File: config.mk
export PLATFORM = asap7
export DESIGN_NAME = mult_ctrl_fsm
export DESIGN_NICKNAME = d
export VERILOG_FILES = /design/src/rtl/mult_pkg.sv /design/src/rtl/mult_iter_cnt.sv /design/src/rtl/mult_ctrl_fsm.sv
export SDC_FILE = /design/constraint.sdc
export NUM_CORES = 1
export LEC_CHECK = 0
export ABC_AREA = 1
export BUFFER_PORTS_ARGS = -buffer_cell BUFx2_ASAP7_75t_R
export CORE_AREA = 1 1 5.1 5.3
export CORNER = BC
export DETAILED_ROUTE_END_ITERATION = 8
export DIE_AREA = 0 0 6.1 6.3
export GPL_ROUTABILITY_DRIVEN = 0
export PLACE_DENSITY_LB_ADDON = 0.2
export SYNTH_ARGS = -nofsm -noshare
export SYNTH_HDL_FRONTEND = slang
export SYNTH_HIERARCHICAL = 1
export SYNTH_MINIMUM_KEEP_SIZE = 0
export SYNTH_SLANG_ARGS = --single-unit
File: constraint.sdc
# times in ps, capacitances in fF
create_clock -name clk -period 380 [get_ports clk]
set_input_delay 57 -clock clk [delete_from_list [all_inputs] [get_ports clk]]
set_output_delay 57 -clock clk [all_outputs]
set_load 1 [all_outputs]
File: src/rtl/mult_pkg.sv
// Shared types and sizing for the shift-and-add multiplier controller.
// Optional early exit on a zero multiplier: define MULT_EARLY_EXIT_EN.
package mult_pkg;

    localparam int MULT_WIDTH = 16;

    typedef enum logic [1:0] {
        IDLE = 2'd0,
        LOAD = 2'd1,
        CALC = 2'd2,
        DONE = 2'd3
    } mult_state_t;

    function automatic int cnt_width(input int w);
        return $clog2(w) + 1;
    endfunction

endpackage

File: src/rtl/mult_iter_cnt.sv
// Iteration counter: cleared on LOAD, stepped once per performed shift.
// Flags the final iteration so the FSM can leave CALC.
module mult_iter_cnt
    import mult_pkg::*;
#(
    parameter  int WIDTH = MULT_WIDTH,
    localparam int CNT_W = cnt_width(WIDTH)
) (
    input  logic             clk,
    input  logic             rst_n,
    input  logic             clr,
    input  logic             inc,
    output logic [CNT_W-1:0] iter,
    output logic             last
);

    always_ff @(posedge clk) begin
        if (!rst_n) begin
            iter <= '0;
        end else if (clr) begin
            iter <= '0;
        end else if (inc) begin
            iter <= iter + 1'b1;
        end
    end

    assign last = (iter == CNT_W'(WIDTH - 1));

endmodule

File: src/rtl/mult_ctrl_fsm.sv
// Control FSM for a sequential 16x16 shift-and-add multiplier.
// Optional early exit on zero multiplier: define MULT_EARLY_EXIT_EN.
module mult_ctrl_fsm
    import mult_pkg::*;
#(
    parameter  int WIDTH = MULT_WIDTH,
    localparam int CNT_W = cnt_width(WIDTH)
) (
    input  logic             clk,
    input  logic             rst_n,
    input  logic             start,
    input  logic             mplier_lsb,
    input  logic             mplier_zero,
    output logic             load,
    output logic             add_en,
    output logic             shift_en,
    output logic             busy,
    output logic             valid,
    output logic [CNT_W-1:0] iter
);

    mult_state_t state;
    logic        calc_q;
    logic        last;
    logic        early;

`ifdef MULT_EARLY_EXIT_EN
    assign early = calc_q & mplier_zero;
`else
    logic unused_zero;
    assign unused_zero = mplier_zero;
    assign early       = 1'b0;
`endif

    // The only Mealy outputs: a zero-exit cycle performs no step.
    assign shift_en = calc_q & ~early;
    assign add_en   = shift_en & mplier_lsb;

    mult_iter_cnt #(
        .WIDTH (WIDTH)
    ) u_cnt (
        .clk   (clk),
        .rst_n (rst_n),
        .clr   (load),
        .inc   (shift_en),
        .iter  (iter),
        .last  (last)
    );

    always_ff @(posedge clk) begin
        if (!rst_n) begin
            state  <= IDLE;
            load   <= 1'b0;
            calc_q <= 1'b0;
            busy   <= 1'b0;
            valid  <= 1'b0;
        end else begin
            load   <= 1'b0;
            calc_q <= 1'b0;
            valid  <= 1'b0;
            busy   <= 1'b1;
            unique case (state)
                IDLE: begin
                    if (start) begin
                        state <= LOAD;
                        load  <= 1'b1;
                    end else begin
                        busy  <= 1'b0;
                    end
                end
                LOAD: begin
                    state  <= CALC;
                    calc_q <= 1'b1;
                end
                CALC: begin
                    if (last || early) begin
                        state <= DONE;
                        valid <= 1'b1;
                    end else begin
                        calc_q <= 1'b1;
                    end
                end
                DONE: begin
                    state <= IDLE;
                    busy  <= 1'b0;
                end
                default: begin
                    state <= IDLE;
                    busy  <= 1'b0;
                end
            endcase
        end
    end

endmodule

==> results of run 1 <==
## flip-flops by register name, indices dropped and copies added (netlist names)
name and cells:
valid 1, busy 1, u_cnt/iter 5, load 1, state 2, calc_q 1
## power by group through the flow
stage          sequential, µW  combinational [µW]  clock (µW)
3_5_place_dp             54.8                21.7           0
5_1_grt                  53.6                22.6        30.6
6_report                 53.4                21.5        28.3
2_1_floorplan            54.6                17.1           0
4_1_cts                  53.4                21.7        28.9
3_3_place_gp             54.8                21.5           0
## critical path, stage by stage (launching register included)
cell      delay [ps]
DFFHQNx1          36
INVx1             19
AND2x2            22
BUFx2             13
## cell usage after synthesis, types with 2 or more instances
master / n
AND3x1: 2
AND3x2: 2
AOI21x1: 3
DFFHQNx1: 11
INVx1: 11
INVx2: 4
NAND2x1: 4
NAND2x2: 2
NAND3x1: 3
NOR2x1: 5
NOR2x2: 4
## final cells by class
| class | count | area (µm²) |
|---|---|---|
| Inverter | 17 | 0.8894 |
| Sequential cell | 11 | 3.208 |
| Tap cell | 30 | 0.8748 |
| Timing Repair Buffer | 13 | 0.9477 |
| Multi-Input combinational cell | 34 | 3.980 |
| Clock buffer | 4 | 0.2916 |
| Fill cell | 105 | 6.211 |
## metal layers
| layer | wire length, µm | part of all wire, % | vias to the layer above |
|---|---|---|---|
| M1 | - | - | 218 |
| M2 | 39 | 38 | 245 |
| M3 | 44 | 43 | 24 |
| M4 | 14 | 14 | 9 |
| M5 | 4 | 3.9 | 0 |
| M6 | 0 | 0 | 0 |
| M7 | 0 | 0 | - |
## per-stage QoR
stage	hold slack, ps	worst slack, ps	util [%]
finish	42.24	203.5	62.13
global route	40.73	197.8	62.13
global placement	47.00	225.2	60.36
CTS	41.53	201.9	62.13
detailed placement	46.97	224.6	60.36
floorplan	45.99	230.6	-
## worst paths after layout
| kind | end | startpoint | depth (start not counted) | slack [ps] |
|---|---|---|---|---|
| worst min register to register | u_cnt/iter[4] | u_cnt/iter[3] | 2 | 47 |
| worst min-delay path | load | start | 2 | 42 |
| worst max-delay path | add_en | calc_q | 3 | 204 |
| worst max register to register | state[0] | u_cnt/iter[0] | 6 | 229 |
## logic make-up after synthesis
logic type             count (synthesis)
flip-flops                            11
AND/OR/NAND/NOR                       26
XOR/XNOR                               1
AO/OA/AOI/OAI                          7
buffers and inverters                 17
==> flow_metrics.py, run 1 <==
metrics = {
    "setup_path": {
        "worst-path-max-fanout": 6,
        "critical_path_class": "flip-flop to output port",
        "worstSetupStartpointType": "flip-flop",
        "cp.required_ps": 323,
        "crit_arrival_ps": 119,
        "cp-end-kind": "output port",
    },
    "power": {
        "power_switching_uw": 30.55,
        "pwr-share-seq_pct": 51.7,
        "power_frac_comb_pct": 20.9,
        "intPower_uw": 72.63,
        "swShare_pct": 29.61,
        "total_power_uw": 103.2,
        "p_leak_uw": 0.005834,
        "powerDensity_nw_per_um2": 10120,
        "pwr-share-clk_pct": 27.4,
        "ir_worst_vdd_mv": 2.394,
    },
    "synth": {
        "ys_seq_area_share_pct": 39.71,
        "synth_simple_gate_area_share_pct": 36.46,
        "synth_area_leaders": "DFFHQNx1 (40%), NOR2x2 (7.2%), INVx1 (6.0%), NAND3x1 (6.0%), NOR2x1 (5.4%)",
        "synth-compound-area-share_pct": 10.65,
        "ys_types": 22,
        "yosys_warnings": 33,
        "synth-adder-area-share_pct": 0,
        "synth-xor-area-share_pct": 2.166,
        "synthFlopType": "DFFHQNx1",
        "yosysTopAreaCell": "DFFHQNx1",
        "syn_area_per_cell_um2": 0.1303,
        "synth_nets": 67,
        "yosys.area.top_type_share_pct": 39.71,
        "syn_area_um2": 8.077,
        "synth_comb_area_leader": "simple AND/OR/NAND/NOR gates",
        "ys_seq_elements": 11,
        "synthCells": 62,
        "ys_async_sr_fraction_pct": 0,
    },
    "grt": {
        "grt_pass1_wl_um": 182,
        "use_m3_pct": 6.103,
        "grt.m4_usage_pct": 3.440,
        "grt_max_degree": 7,
        "grt_pass1_vias": 463,
        "gr-usage-all-layers_pct": 3.907,
        "globalRoutem2Util_pct": 7.803,
        "grt-busiest-layer": "M2",
        "grt_overflow": 0,
    },
    "cells_and_area": {
        "fin_area_um2": 10.19,
        "drive_gt1_share_pct": 44.30,
        "fin_cells": 109,
        "final_common_cell": "BUFx2",
        "diodes": 0,
        "layout.nets": 85,
        "syn_to_final_growth_pct": 26.18,
        "final_cell_mix": "BUFx2 (17), INVx1 (11), DFFHQNx1 (11), NOR2x1 (5)",
    },
    "sta": {
        "maxSlewHeadroom_pct": 83.78,
        "setup_viol": 0,
        "worst_pin_slew_ps": 51.91,
        "slew_viol_final": 0,
        "tns_ps": 0,
        "rsz0062_at_grt": "no",
        "min_period_ps": 176.5,
        "fmax_ghz": 5.666,
        "finalHoldViolations": 0,
        "fin_crit_sh_pct": 46.44,
        "clock_skew_ps": 1.430,
    },
    "routing": {
        "wire_per_inst_um": 0.9358,
        "drt-pass1-iter-count": 3,
        "drt_iter0_markers": 10,
        "finalWirelength_um": 102,
        "drtAntennaViolNets": 0,
        "viasPerCell": 4.550,
        "num_vias": 496,
        "drc": 0,
    },
    "die": {
        "pin_count": 15,
        "die_height_um": 6.300,
        "rows": 15,
        "coreArea_um2": 16.40,
        "dieArea_um2": 38.43,
        "start_util_pct": 49.24,
        "dieWidth_um": 6.100,
    },
    "run_status": {
        "outcome": "completed",
    },
    "placed_design": {
        "placed_area_um2": 9.900,
        "place_inst": 105,
        "dp_hpwl_um": 86.90,
        "port_buffers": 13,
    },
    "clock_tree": {
        "cts_tree": "built",
        "cts_sinks": 11,
        "htree_levels": 1,
        "cts_setup_buffers": 0,
        "root_buffer": "BUFx2",
        "clk_latency_ps": 29,
        "holdBufCountCts": 0,
        "cts_buffers": 3,
        "cts_resized": 0,
        "clkSlewWorstSetupHoldPaths_ps": 15,
        "cts_buffer_depth": 2,
    },
    "job": {
        "maxCapViolCount": 0,
    },
    "worst_hold_path": {
        "min_path_type": "primary input to flip-flop",
    },
}
(Power assumes the default switching activity.)
==> run 2: changes to the inputs <==
==> constraint.sdc (replaced) <==
# times in ps, capacitances in fF
create_clock -name clk -period 170 [get_ports clk]
set_input_delay 25.5 -clock clk [delete_from_list [all_inputs] [get_ports clk]]
set_output_delay 25.5 -clock clk [all_outputs]
set_load 1 [all_outputs]
==> run 2 against run 1 <==
Net effect: count of clock-buffer cells in the layout did not move; clock skew increased by 0.80 ps; flip-flop and latch count is the same; via count up 3.0%; sequential share of layout area shrank 1.0 points; critical path depth did not move; die area is the same.
==> flow_metrics.py, run 2 (same netlist as run 1, synthesis figures left out) <==
metrics = {
    "run_status": {
        "outcome": "completed",
    },
    "die": {
        "coreArea_um2": 16.40,
        "dieWidth_um": 6.100,
        "pin_count": 15,
        "die_height_um": 6.300,
        "rows": 15,
        "dieArea_um2": 38.43,
        "start_util_pct": 49.24,
    },
    "cells_and_area": {
        "final_cell_mix": "BUFx2 (16), INVx1 (11), DFFHQNx1 (11), NOR2x1 (5)",
        "regMostFlops": "u_cnt/iter",
        "utilization_pct": 64.18,
        "drive_gt1_share_pct": 45.68,
        "reg_top3": "u_cnt/iter: 5 flops, state: 2 flops",
        "diodes": 0,
        "syn_to_final_growth_pct": 30.33,
        "final_common_cell": "BUFx2",
        "largest_reg_flops": 5,
        "layout.nets": 87,
        "fin_cells": 111,
    },
    "clock_tree": {
        "clkSlewWorstSetupHoldPaths_ps": 17,
        "cts_resized": 0,
        "cts_sinks": 11,
        "clk_latency_ps": 30,
        "cts_tree": "built",
        "holdBufCountCts": 0,
        "root_buffer": "BUFx2",
        "cts_buffers": 3,
        "cts_setup_buffers": 0,
        "htree_levels": 1,
        "cts_buffer_depth": 2,
    },
    "sta": {
        "clock_skew_ps": 2.225,
        "slew_viol_final": 0,
        "worst_pin_slew_ps": 51.80,
        "timing.final.ws_setup_ps": 22.83,
        "fin_crit_sh_pct": 86.57,
        "rsz0062_at_grt": "no",
        "min_period_ps": 147.2,
        "tns_ps": 0,
        "fmax_ghz": 6.795,
        "setup_viol": 0,
        "maxSlewHeadroom_pct": 83.81,
        "finalHoldViolations": 0,
    },
    "setup_path": {
        "crit_arrival_ps": 122,
        "worst-path-buf-inv": 2,
        "critical_path_class": "flip-flop to output port",
        "path_delay_family": "flip-flops",
        "worst-path-max-fanout": 6,
        "worstSetupStartpointType": "flip-flop",
        "critPathSlowestCell": "DFFHQNx1",
        "cp-end-kind": "output port",
        "cpPeakStageDelay_ps": 37,
        "cp.required_ps": 145,
        "crit_chain": "INVx1 > AND2x2 > BUFx2",
    },
    "power": {
        "p_leak_uw": 0.006305,
        "ir_worst_vdd_mv": 5.370,
        "powerDensity_nw_per_um2": 25420,
    },
    "grt": {
        "gr-usage-all-layers_pct": 3.985,
        "grt_overflow": 0,
        "grt_pass1_wl_um": 192,
        "grt_max_degree": 8,
        "grt_pass1_vias": 510,
    },
    "routing": {
        "wire_per_inst_um": 0.9910,
        "drtAntennaViolNets": 0,
        "finalWirelength_um": 110,
        "num_vias": 511,
        "viasPerCell": 4.604,
        "drt-pass1-iter-count": 2,
        "drt_iter0_markers": 9,
        "drc": 0,
    },
    "placed_design": {
        "port_buffers": 13,
        "place_inst": 107,
        "dp_hpwl_um": 92.30,
        "preCtsSetupSlack_ps": 30.53,
    },
    "worst_hold_path": {
        "min_path_type": "primary input to flip-flop",
    },
    "job": {
        "maxCapViolCount": 0,
    },
}
run 2: where the power goes:
group,internal (µW),leakage [µW],switching [µW],total (µW)
combinational,23.1,0.00415,28.6,51.7
sequential,109,0.00179,8.12,117
clock,63.1,0.000359,35.5,98.7
run 2: metrics by stage:
stage / power, µW / hold slack (ps) / cell area (µm²)
finish: 267.5 / 8.841 / 10.53
global route: 273.0 / 8.743 / 10.53
detailed placement: 172.9 / 43.19 / 10.07
floorplan: 160.3 / 26.78 / 8.077
global placement: 172.2 / 43.30 / 10.07
CTS: 268.6 / 9.170 / 10.53
run 2: area by class of cell:
type | count | area, µm²
Timing Repair Buffer | 15 | 1.123
Clock buffer | 4 | 0.4520
Inverter | 17 | 0.8894
Tap cell | 30 | 0.8748
Fill cell | 95 | 5.876
Sequential cell | 11 | 3.208
Multi-Input combinational cell | 34 | 3.980
run 2: final timing paths:
| kind | from | to | slack, ps | cells past startpoint |
|---|---|---|---|---|
| hold reg to reg | u_cnt/iter[3] | u_cnt/iter[4] | 48 | 2 |
| hold / removal | start | load | 9 | 2 |
| setup reg to reg | u_cnt/iter[3] | state[0] | 34 | 6 |
| setup / recovery | calc_q | add_en | 23 | 3 |
run 2: metal layers:
| layer | GRT usage (%) | routed length (µm) |
|---|---|---|
| M7 | 0 | 0 |
| M6 | 0 | 0 |
| M5 | 1.741 | 3 |
| M4 | 2.638 | 11 |
| M3 | 7.404 | 51 |
| M2 | 7.922 | 43 |
